==> src/rtl/mdc_pkg.sv <==
// Shared types and defaults for the multiplier display controller.
package mdc_pkg;

  typedef enum logic [2:0] {
    IDLE,
    MULT,
    SETTLE,
    LOAD,
    SHOW,
    STEP,
    ERR
  } state_t;

  localparam int unsigned SETTLE_CYC_DEF     = 2;
  localparam int unsigned BITS_PER_DIGIT_DEF = 4;
  localparam int unsigned MAX_OFFSET_DEF     = 1;
  localparam int unsigned TIMEOUT_CYC_DEF    = 64;

  // Wide enough for any sensible settle/step/watchdog length.
  localparam int unsigned CNT_W = 16;

  localparam logic DIR_LEFT  = 1'b1;
  localparam logic DIR_RIGHT = 1'b0;

endpackage

==> src/rtl/mdc_cycle_counter.sv <==
// Down-counter shared by the settle, step and watchdog phases.
// load takes priority; tc is high once the count has reached zero.
module mdc_cycle_counter #(
  parameter int unsigned W = 16
) (
  input  logic         clk,
  input  logic         rst_n,
  input  logic         load,
  input  logic         en,
  input  logic [W-1:0] load_val,
  output logic         tc
);

  logic [W-1:0] cnt;

  always_ff @(posedge clk or negedge rst_n) begin
    if (!rst_n) begin
      cnt <= '0;
    end else if (load) begin
      cnt <= load_val;
    end else if (en && (cnt != '0)) begin
      cnt <= cnt - 1'b1;
    end
  end

  assign tc = (cnt == '0);

endmodule

==> src/rtl/mult_display_ctrl.sv <==
// Sequences multiply -> BCD settle -> display load, and scrolls a 4-digit
// window over the 5-digit result. Optional watchdog: define MDC_WATCHDOG_EN.
module mult_display_ctrl
  import mdc_pkg::*;
#(
  parameter int unsigned SETTLE_CYC     = SETTLE_CYC_DEF,
  parameter int unsigned BITS_PER_DIGIT = BITS_PER_DIGIT_DEF,
  parameter int unsigned MAX_OFFSET     = MAX_OFFSET_DEF,
  parameter int unsigned TIMEOUT_CYC    = TIMEOUT_CYC_DEF
) (
  input  logic       clk,
  input  logic       rst_n,
  input  logic       start,
  input  logic       scroll_l,
  input  logic       scroll_r,
  input  logic       mult_done,
  input  logic       neg_a,
  input  logic       neg_b,
  output logic       mult_start,
  output logic       sr_load,
  output logic       sr_en,
  output logic       sr_dir,
  output logic [1:0] offset,
  output logic       neg,
  output logic       busy,
  output logic       err
);

  localparam logic [1:0] OFF_MAX = 2'(MAX_OFFSET);

  state_t             state, state_nx;
  logic               cnt_load, cnt_en, cnt_tc;
  logic [CNT_W-1:0]   cnt_val;
  logic               go_mult, go_step, step_done, step_dir;

  mdc_cycle_counter #(.W(CNT_W)) u_cnt (
    .clk      (clk),
    .rst_n    (rst_n),
    .load     (cnt_load),
    .en       (cnt_en),
    .load_val (cnt_val),
    .tc       (cnt_tc)
  );

  always_comb begin
    state_nx  = state;
    cnt_load  = 1'b0;
    cnt_en    = 1'b0;
    cnt_val   = '0;
    go_mult   = 1'b0;
    go_step   = 1'b0;
    step_done = 1'b0;
    step_dir  = sr_dir;

    unique case (state)
      IDLE: if (start) go_mult = 1'b1;
      MULT: begin
        cnt_en = 1'b1;
        if (mult_done) begin
          state_nx = SETTLE;
          cnt_load = 1'b1;
          cnt_val  = CNT_W'(SETTLE_CYC - 1);
        end
`ifdef MDC_WATCHDOG_EN
        else if (cnt_tc) begin
          state_nx = ERR;
        end
`endif
      end
      SETTLE: begin
        cnt_en = 1'b1;
        if (cnt_tc) state_nx = LOAD;
      end
      LOAD: state_nx = SHOW;
      SHOW: begin
        // start outranks scrolls; simultaneous left+right is dropped.
        if (start) begin
          go_mult = 1'b1;
        end else if (scroll_l && !scroll_r && (offset < OFF_MAX)) begin
          go_step  = 1'b1;
          step_dir = DIR_LEFT;
        end else if (scroll_r && !scroll_l && (offset != '0)) begin
          go_step  = 1'b1;
          step_dir = DIR_RIGHT;
        end
      end
      STEP: begin
        cnt_en = 1'b1;
        if (cnt_tc) begin
          step_done = 1'b1;
          state_nx  = SHOW;
        end
      end
      ERR: if (start) go_mult = 1'b1;
      default: state_nx = IDLE;
    endcase

    // Watchdog length is loaded on every MULT entry; only the watchdog build acts on it.
    if (go_mult) begin
      state_nx = MULT;
      cnt_load = 1'b1;
      cnt_val  = CNT_W'(TIMEOUT_CYC - 1);
    end
    if (go_step) begin
      state_nx = STEP;
      cnt_load = 1'b1;
      cnt_val  = CNT_W'(BITS_PER_DIGIT - 1);
    end
  end

  always_ff @(posedge clk or negedge rst_n) begin
    if (!rst_n) begin
      state  <= IDLE;
      offset <= '0;
      neg    <= 1'b0;
      sr_dir <= DIR_RIGHT;
    end else begin
      state <= state_nx;
      if (go_mult) begin
        neg    <= neg_a ^ neg_b;
        offset <= '0;
      end
      if (go_step) sr_dir <= step_dir;
      if (step_done) offset <= (sr_dir == DIR_LEFT) ? offset + 2'd1 : offset - 2'd1;
    end
  end

  assign mult_start = (state == MULT);
  assign sr_load    = (state == LOAD);
  assign sr_en      = (state == STEP);
  assign busy       = !((state == IDLE) || (state == SHOW));

`ifdef MDC_WATCHDOG_EN
  assign err = (state == ERR);
`else
  assign err = 1'b0;
`endif

endmodule

==> config.mk <==
export PLATFORM = ihp-sg13g2
export DESIGN_NAME = mult_display_ctrl
export DESIGN_NICKNAME = d
export VERILOG_FILES = /design/src/rtl/mdc_pkg.sv /design/src/rtl/mdc_cycle_counter.sv /design/src/rtl/mult_display_ctrl.sv
export SDC_FILE = /design/constraint.sdc
export NUM_CORES = 1
export LEC_CHECK = 0
export ABC_AREA = 1
export BUFFER_PORTS_ARGS = -buffer_cell sg13g2_buf_2
export CAP_MARGIN = 10
export CORE_MARGIN = 20
export CORE_UTILIZATION = 30
export CTS_BUF_LIST = sg13g2_buf_4
export CTS_CLUSTER_DIAMETER = 100
export DETAILED_ROUTE_END_ITERATION = 12
export MAX_ROUTING_LAYER = Metal4
export PLACE_DENSITY = 0.5
export SLEW_MARGIN = 20
export SYNTH_ARGS = -nofsm -noshare
export SYNTH_HDL_FRONTEND = slang
export SYNTH_HIERARCHICAL = 1
export SYNTH_SLANG_ARGS = --single-unit
==> constraint.sdc <==
create_clock -name clk -period 4.4 [get_ports clk]
set_clock_uncertainty 0.15 [all_clocks]
set_input_delay 0.66 -clock clk [delete_from_list [all_inputs] [get_ports clk]]
set_output_delay 0.66 -clock clk [all_outputs]
set_load 0.01 [all_outputs]
==> flow_metrics.env, run 1 <==
export IMPL_wl_metal2_um=2680
export IMPL_place_hpwl_um=3610
export IMPL_grt_max_degree=9
export IMPL_place_gp_congestion=0.579
export IMPL_port_buffers=15
export IMPL_p_leak_uw=0.381
export IMPL_grt_pass1_vias=1369
export IMPL_dp_cells=261
export IMPL_min_from="neg"
export IMPL_grt_remaining_overflow=0
export IMPL_stdcell_area_sq_um=3140
export IMPL_cts_tree="done"
export IMPL_die_area_sq_um=19000
export IMPL_num_antenna_cells=0
export IMPL_dr_pass1_iters=4
export IMPL_core_area_sq_um=9210
export IMPL_maxCapViolCount=0
export IMPL_critPathBufInv=2
export IMPL_period_share_pct=51.2
export IMPL_area_growth_pct=9.48
export IMPL_crit_fanout=8
export IMPL_crit_arrival_ps=2180
export IMPL_hold_path_class="flop to flop"
export IMPL_routed_wl_metal3_um=1900
export IMPL_stdcell_count=267
export IMPL_synthTopCellsByArea="dfrbpq_1 (39%), nand2_1 (15%), o21ai_1 (8.2%)"
export IMPL_syn_area_sq_um=2870
export IMPL_cp_cell_sequence="nor2_2 -> nand3_1 -> nor3_2 -> nand3_1 -> nor3_2 -> nand3_1 -> nor3_2 -> nand3_1 -> nand2_2 -> buf_1 -> buf_1 -> nand3_1 -> nand2_1"
export IMPL_post_dp_cell_area_sq_um=3060
export IMPL_cpLargestDelayFamily="simple AND/OR/NAND/NOR gates"
export IMPL_clock_sinks=23
export IMPL_routed_wl_um=4630
export IMPL_die_h_um=138
export IMPL_synth_cell_types=24
export IMPL_metal4_length_um=56
export IMPL_critPathSlowestCell="dfrbpq_1"
export IMPL_path_class="flop to flop"
export IMPL_track_usage_pct=4.75
export IMPL_ir_worst_vdd_uv=4060
export IMPL_hold_depth=2
export IMPL_cts_repair_resized=0
export IMPL_synth_top_area_share_pct=39.3
export IMPL_syn_instance_count=231
export IMPL_die_w_um=138
export IMPL_start_util_pct=31.2
export IMPL_cp_start_kind="flop"
export IMPL_synthXorXnorAreaFrac_pct=2.53
export IMPL_cts_root_buf="buf_4"
export IMPL_fill_cells=649
export IMPL_final_max_slew_viol_count=0
export IMPL_crit_cells=13
export IMPL_seq_area_frac_synth_pct=39.3
export IMPL_timing_rr_start="u_cnt/cnt[0]"
export IMPL_grt_pass1_wl_um=7470
export IMPL_max_slew_margin_rel_pct=90.5
export IMPL_h_tree_depth=2
export IMPL_postCtsSetupBuffers=0
export IMPL_cts_hold_buf=0
export IMPL_synth_compound_area_share_pct=10.4
export IMPL_layout_commonest_cell="nand2_1"
export IMPL_layout_drive_gt1_share_pct=13.5
export IMPL_hold_end="neg"
export IMPL_cts_buffer_depth=2
export IMPL_taps=0
export IMPL_rrSetupSlack_ps=2150
export IMPL_rows=25
export IMPL_pwr_density_cell_nw_per_um2=117
export IMPL_fin_crit_ps=2250
export IMPL_clk_pin_slew_ps=50
export IMPL_vias=1355
export IMPL_ys_seq_elements=23
export IMPL_critical_path_max_stage_delay_ps=220
export IMPL_critPathCaptureType="flop"
export IMPL_synth_comb_area_leader="simple AND/OR/NAND/NOR gates"
export IMPL_post_drt_wl_per_cell_um=17.3
export IMPL_reg2reg_depth=13
export IMPL_synth_simple_gate_area_share_pct=36.0
export IMPL_ys_warn_count=4
export IMPL_rsz0062_at_grt="false"
export IMPL_setup_viol=0
export IMPL_finalPower_uw=368
export IMPL_clkLatencyLatePin_ps=190
export IMPL_tns_ps=0
export IMPL_via_per_inst=5.07
export IMPL_drv_fanout=0
export IMPL_layout_nets=276
export IMPL_cts_inserted_buffers=5
export IMPL_cp_required_ps=4330
export IMPL_r2r_end="u_cnt/cnt[12]"
export IMPL_synth_avg_cell_area_sq_um=12.4
export IMPL_synth_largest_area_cell="dfrbpq_1"
export IMPL_fin_hold_ws_ps=145
export IMPL_drc=0
export IMPL_muxShareOfSynthArea_pct=0
export IMPL_hold_viol_final=0
export IMPL_antenna_found_initial=0
export IMPL_tightest_slew_ps=237
export IMPL_mostFrequentLayoutCells="nand2_1 (59), inv_1 (37), o21ai_1 (26)"
export IMPL_cp_common_cell="nand3_1"
export IMPL_antenna_left=0
export IMPL_io_pins=17
export IMPL_drtIter0Drc=18
export IMPL_status="finished clean"
export IMPL_fmax_mhz=444
[sequential cells by signal (all words and copies together) (netlist names)]
| name | flops |
|---|---|
| neg | 1 |
| u_cnt/cnt | 16 |
| sr_dir | 1 |
| state | 3 |
| offset | 2 |
[kinds of logic (layout without fill, tap and decap cells)]
family,after synthesis,count (layout)
simple gates,124,124
buf+inv,46,72
compound gates,32,32
flops,23,23
xor+xnor,5,5
other cells,1,11
[per-stage QoR]
stage | setup slack, ps | util, %
after global placement | 2090 | 33.3
after detailed placement | 2050 | 33.3
final | 2150 | 34.1
after CTS | 2090 | 34.1
after floorplan | 2510 | -
after global routing | 1860 | 34.1
[worst max-delay path by stage]
stage	startpoint	end	slack [ps]
5_1_grt	u_cnt/cnt[0]	u_cnt/cnt[11]	1860
2_1_floorplan	u_cnt/cnt[0]	state[2]	2510
4_1_cts	u_cnt/cnt[0]	u_cnt/cnt[12]	2090
3_5_place_dp	scroll_l	u_cnt/cnt[5]	2050
6_report	u_cnt/cnt[0]	u_cnt/cnt[12]	2150
3_3_place_gp	u_cnt/cnt[0]	u_cnt/cnt[12]	2090
[cells in the mapped netlist, drive strengths merged]
cell type,count
nor3,6
o21ai,26
dfrbpq,23
xnor2,3
nor2b,6
nand2b,2
tielo,1
buf,7
a21oi,3
a21o,2
nand3,24
inv,39
nand4,1
nand2,65
nor2,20
a22oi,1
xor2,2
[layer usage]
metal | track usage [%] | share of wire [%]
Metal2 | 9.00 | 58
Metal3 | 5.12 | 41
Metal4 | 0 | 1.2
Metal5 | - | 0
[worst min-delay path, delay by kind of cell (launching register included)]
kind               cells  cell delay (ps)
DFF                    1              180
and+or+nand+nor        1               40
AOI/OAI and AO/OA      1               40
[cell type report]
type / count / area, sq um / area share, %
tie: 11 / 79.8 / 2.54
clock buffer: 5 / 72.6 / 2.31
multi-input combinational: 161 / 1410 / 44.7
timing repair buffer: 27 / 223 / 7.10
clock inverter: 1 / 5.44 / 0.173
sequential: 23 / 1130 / 35.9
inverter: 39 / 229 / 7.27
[where the power goes]
part	switching, uW	internal, uW	total (uW)
registers	0	267	267
logic	5.37	2.98	8.37
clock network	49.7	42.7	92.8
total	55.1	313	368
Note: power is estimated with default switching activity, not from simulation.
==> run 2, diff against run 1 <==
--- a/config.mk
+++ b/config.mk
@@ -5,7 +5,7 @@
 export SDC_FILE = /design/constraint.sdc
 export NUM_CORES = 1
 export LEC_CHECK = 0
-export ABC_AREA = 1
+export ABC_AREA = 0
 export BUFFER_PORTS_ARGS = -buffer_cell sg13g2_buf_2
 export CAP_MARGIN = 10
 export CORE_MARGIN = 20
@@ -14,7 +14,7 @@
 export CTS_CLUSTER_DIAMETER = 100
 export DETAILED_ROUTE_END_ITERATION = 12
 export MAX_ROUTING_LAYER = Metal4
-export PLACE_DENSITY = 0.5
+export PLACE_DENSITY = 0.52
 export SLEW_MARGIN = 20
 export SYNTH_ARGS = -nofsm -noshare
 export SYNTH_HDL_FRONTEND = slang
==> constraint.sdc (replaced) <==
create_clock -name clk -period 1.9 [get_ports clk]
set_clock_uncertainty 0.15 [all_clocks]
set_input_delay 0.285 -clock clk [delete_from_list [all_inputs] [get_ports clk]]
set_output_delay 0.285 -clock clk [all_outputs]
set_load 0.01 [all_outputs]
==> flow_metrics.env, run 2 <==
export IMPL_cts_inserted_buffers=5
export IMPL_p_leak_uw=0.348
export IMPL_vias=1335
export IMPL_fin_hold_ws_ps=135
export IMPL_core_area_sq_um=8450
export IMPL_synthTopCellsByArea="dfrbpq_1 (43%), nor2_1 (5.2%), nand2_1 (4.7%)"
export IMPL_metal4_length_um=26
export IMPL_layout_drive_gt1_share_pct=13.1
export IMPL_tns_ps=0
export IMPL_grt_pass1_wl_um=7800
export IMPL_critPathCaptureType="flop"
export IMPL_clock_sinks=23
export IMPL_area_growth_pct=13.7
export IMPL_synth_most_common_cell="dfrbpq_1"
export IMPL_finalPower_uw=2000
export IMPL_switching_share_pct=31.5
export IMPL_h_tree_depth=2
export IMPL_period_share_pct=82.2
export IMPL_hold_viol_final=0
export IMPL_cts_buffer_depth=2
export IMPL_crit_fanout=6
export IMPL_synth_cell_types=32
export IMPL_rows=24
export IMPL_cts_root_buf="buf_4"
export IMPL_synth_top_area_share_pct=42.7
export IMPL_post_drt_wl_per_cell_um=20.6
export IMPL_dr_pass1_iters=4
export IMPL_cp_start_kind="flop"
export IMPL_synth_largest_area_cell="dfrbpq_1"
export IMPL_synth_avg_cell_area_sq_um=14.7
export IMPL_fin_crit_ps=1560
export IMPL_grt_remaining_overflow=0
export IMPL_post_place_ws_ps=325
export IMPL_max_slew_margin_rel_pct=90.9
export IMPL_antenna_found_initial=0
export IMPL_p_int_uw=1370
export IMPL_setup_viol=0
export IMPL_via_per_inst=6.04
export IMPL_place_hpwl_um=3550
export IMPL_top_regs="u_cnt/cnt: 16 flops, state: 3 flops, offset: 2 flops"
export IMPL_status="finished clean"
export IMPL_regMostFlops="u_cnt/cnt"
export IMPL_seq_power_share_pct=54.4
export IMPL_cts_hold_buf=0
export IMPL_routed_wl_um=4550
export IMPL_power_net_switching_uw=630
export IMPL_antenna_left=0
export IMPL_maxCapViolCount=0
export IMPL_syn_instance_count=179
export IMPL_die_h_um=134
export IMPL_ys_seq_elements=23
export IMPL_stdcell_area_sq_um=3000
export IMPL_place_gp_congestion=0.605
export IMPL_ys_warn_count=4
export IMPL_seq_area_frac_synth_pct=42.7
export IMPL_io_pins=17
export IMPL_rsz0062_at_grt="false"
export IMPL_crit_arrival_ps=1480
export IMPL_drv_fanout=0
export IMPL_clk_pin_slew_ps=50
export IMPL_setup_slack_ps=337
export IMPL_synth_common_cells="dfrbpq_1 (23), nor2_1 (19), nand2_1 (17)"
export IMPL_pwr_density_cell_nw_per_um2=668
export IMPL_taps=0
export IMPL_start_util_pct=31.2
export IMPL_post_dp_cell_area_sq_um=2920
export IMPL_synthFlopType="dfrbpq_1"
export IMPL_final_max_slew_viol_count=0
export IMPL_largest_reg_flops=16
export IMPL_die_area_sq_um=17900
export IMPL_drtIter0Drc=65
export IMPL_cts_tree="done"
export IMPL_cp_required_ps=1820
export IMPL_grt_pass1_vias=1413
export IMPL_num_antenna_cells=0
export IMPL_path_class="flop to flop"
export IMPL_layout_commonest_cell="dfrbpq_1"
export IMPL_fmax_mhz=640
export IMPL_p_comb_share_pct=35.2
export IMPL_hold_path_class="flop to flop"
export IMPL_track_usage_pct=5.37
export IMPL_grt_max_degree=9
export IMPL_drc=0
export IMPL_pwr_share_clk_pct=10.4
export IMPL_cts_repair_resized=0
export IMPL_port_buffers=15
export IMPL_ir_worst_vdd_uv=5580
export IMPL_mostFrequentLayoutCells="dfrbpq_1 (23), nor2_1 (19), nand2_1 (17)"
export IMPL_tightest_slew_ps=229
export IMPL_syn_area_sq_um=2640
export IMPL_layout_nets=230
export IMPL_wl_metal2_um=2440
export IMPL_postCtsSetupBuffers=0
export IMPL_die_w_um=134
export IMPL_routed_wl_metal3_um=2080
export IMPL_clkLatencyLatePin_ps=200
-- run 2: cell types whose count changed after synthesis, sizes merged, moves of 3 or more --
cell | before | now
nand3 | 24 | 12
a21oi | 3 | 12
inv | 39 | 11
mux2 | 0 | 7
a22oi | 1 | 6
and3 | 0 | 3
and2 | 0 | 3
nand3b | 0 | 3
o21ai | 26 | 13
nor3 | 6 | 9
nor4 | 0 | 4
nand2 | 65 | 17
nand4 | 1 | 7
-- run 2: through the flow --
step                instances  utilization [%]
floorplan                 189                -
global placement          215             34.6
detailed placement        215             34.6
CTS                       221             35.5
global route              221             35.5
finish                    221             35.5
-- run 2: logic make-up (layout without fill, tap and decap cells) --
group | after synthesis | in the layout | share of synthesized area [%]
mux | 7 | 7 | 4.89
flops | 23 | 23 | 42.7
simple gates | 94 | 94 | 33.8
buf+inv | 17 | 49 | 4.20
compound gates | 35 | 35 | 13.0
xor+xnor | 2 | 2 | 1.10
other cells | 1 | 11 | 0.275
-- run 2: metal layers --
layer	global-route usage [%]	share of wire [%]	vias up
Metal5	-	0	-
Metal4	0	0.57	0
Metal3	6.41	46	9
Metal2	9.34	54	606
Metal1	-	-	720
-- run 2: final timing paths --
kind                       slack [ps]      from       endpoint  cells past startpoint
min in group asynchronous         160     rst_n  u_cnt/cnt[13]                      1
max in group asynchronous        1000     rst_n      offset[1]                      3
min                               140       neg            neg                      2
max reg2reg                       340  state[2]   u_cnt/cnt[9]                      7
min reg2reg                       140       neg            neg                      2
max                               340  state[2]   u_cnt/cnt[9]                      7
-- run 2: area by class of cell --
type | instances | area (sq um)
inverter | 11 | 59.9
multi-input combinational | 138 | 1390
clock buffer | 5 | 72.6
tie | 11 | 79.8
fill | 567 | 5450
sequential | 23 | 1130
timing repair buffer | 32 | 261
clock inverter | 1 | 5.44
-- run 2: power by group through the flow --
stage	logic (uW)	registers, uW	clock network, uW
final	705	1090	208
after floorplan	517	1070	0
after CTS	706	1090	214
after global placement	707	1100	0
after detailed placement	699	1100	0
after global routing	807	1110	233
-- run 2: critical path, stage by stage (launching register included) --
cell and delay (ps):
dfrbpq_1 230, nand2b_2 160, o21ai_1 140, nor2b_1 200, and3_1 210, buf_1 150, nand4_1 140, nand2_1 50
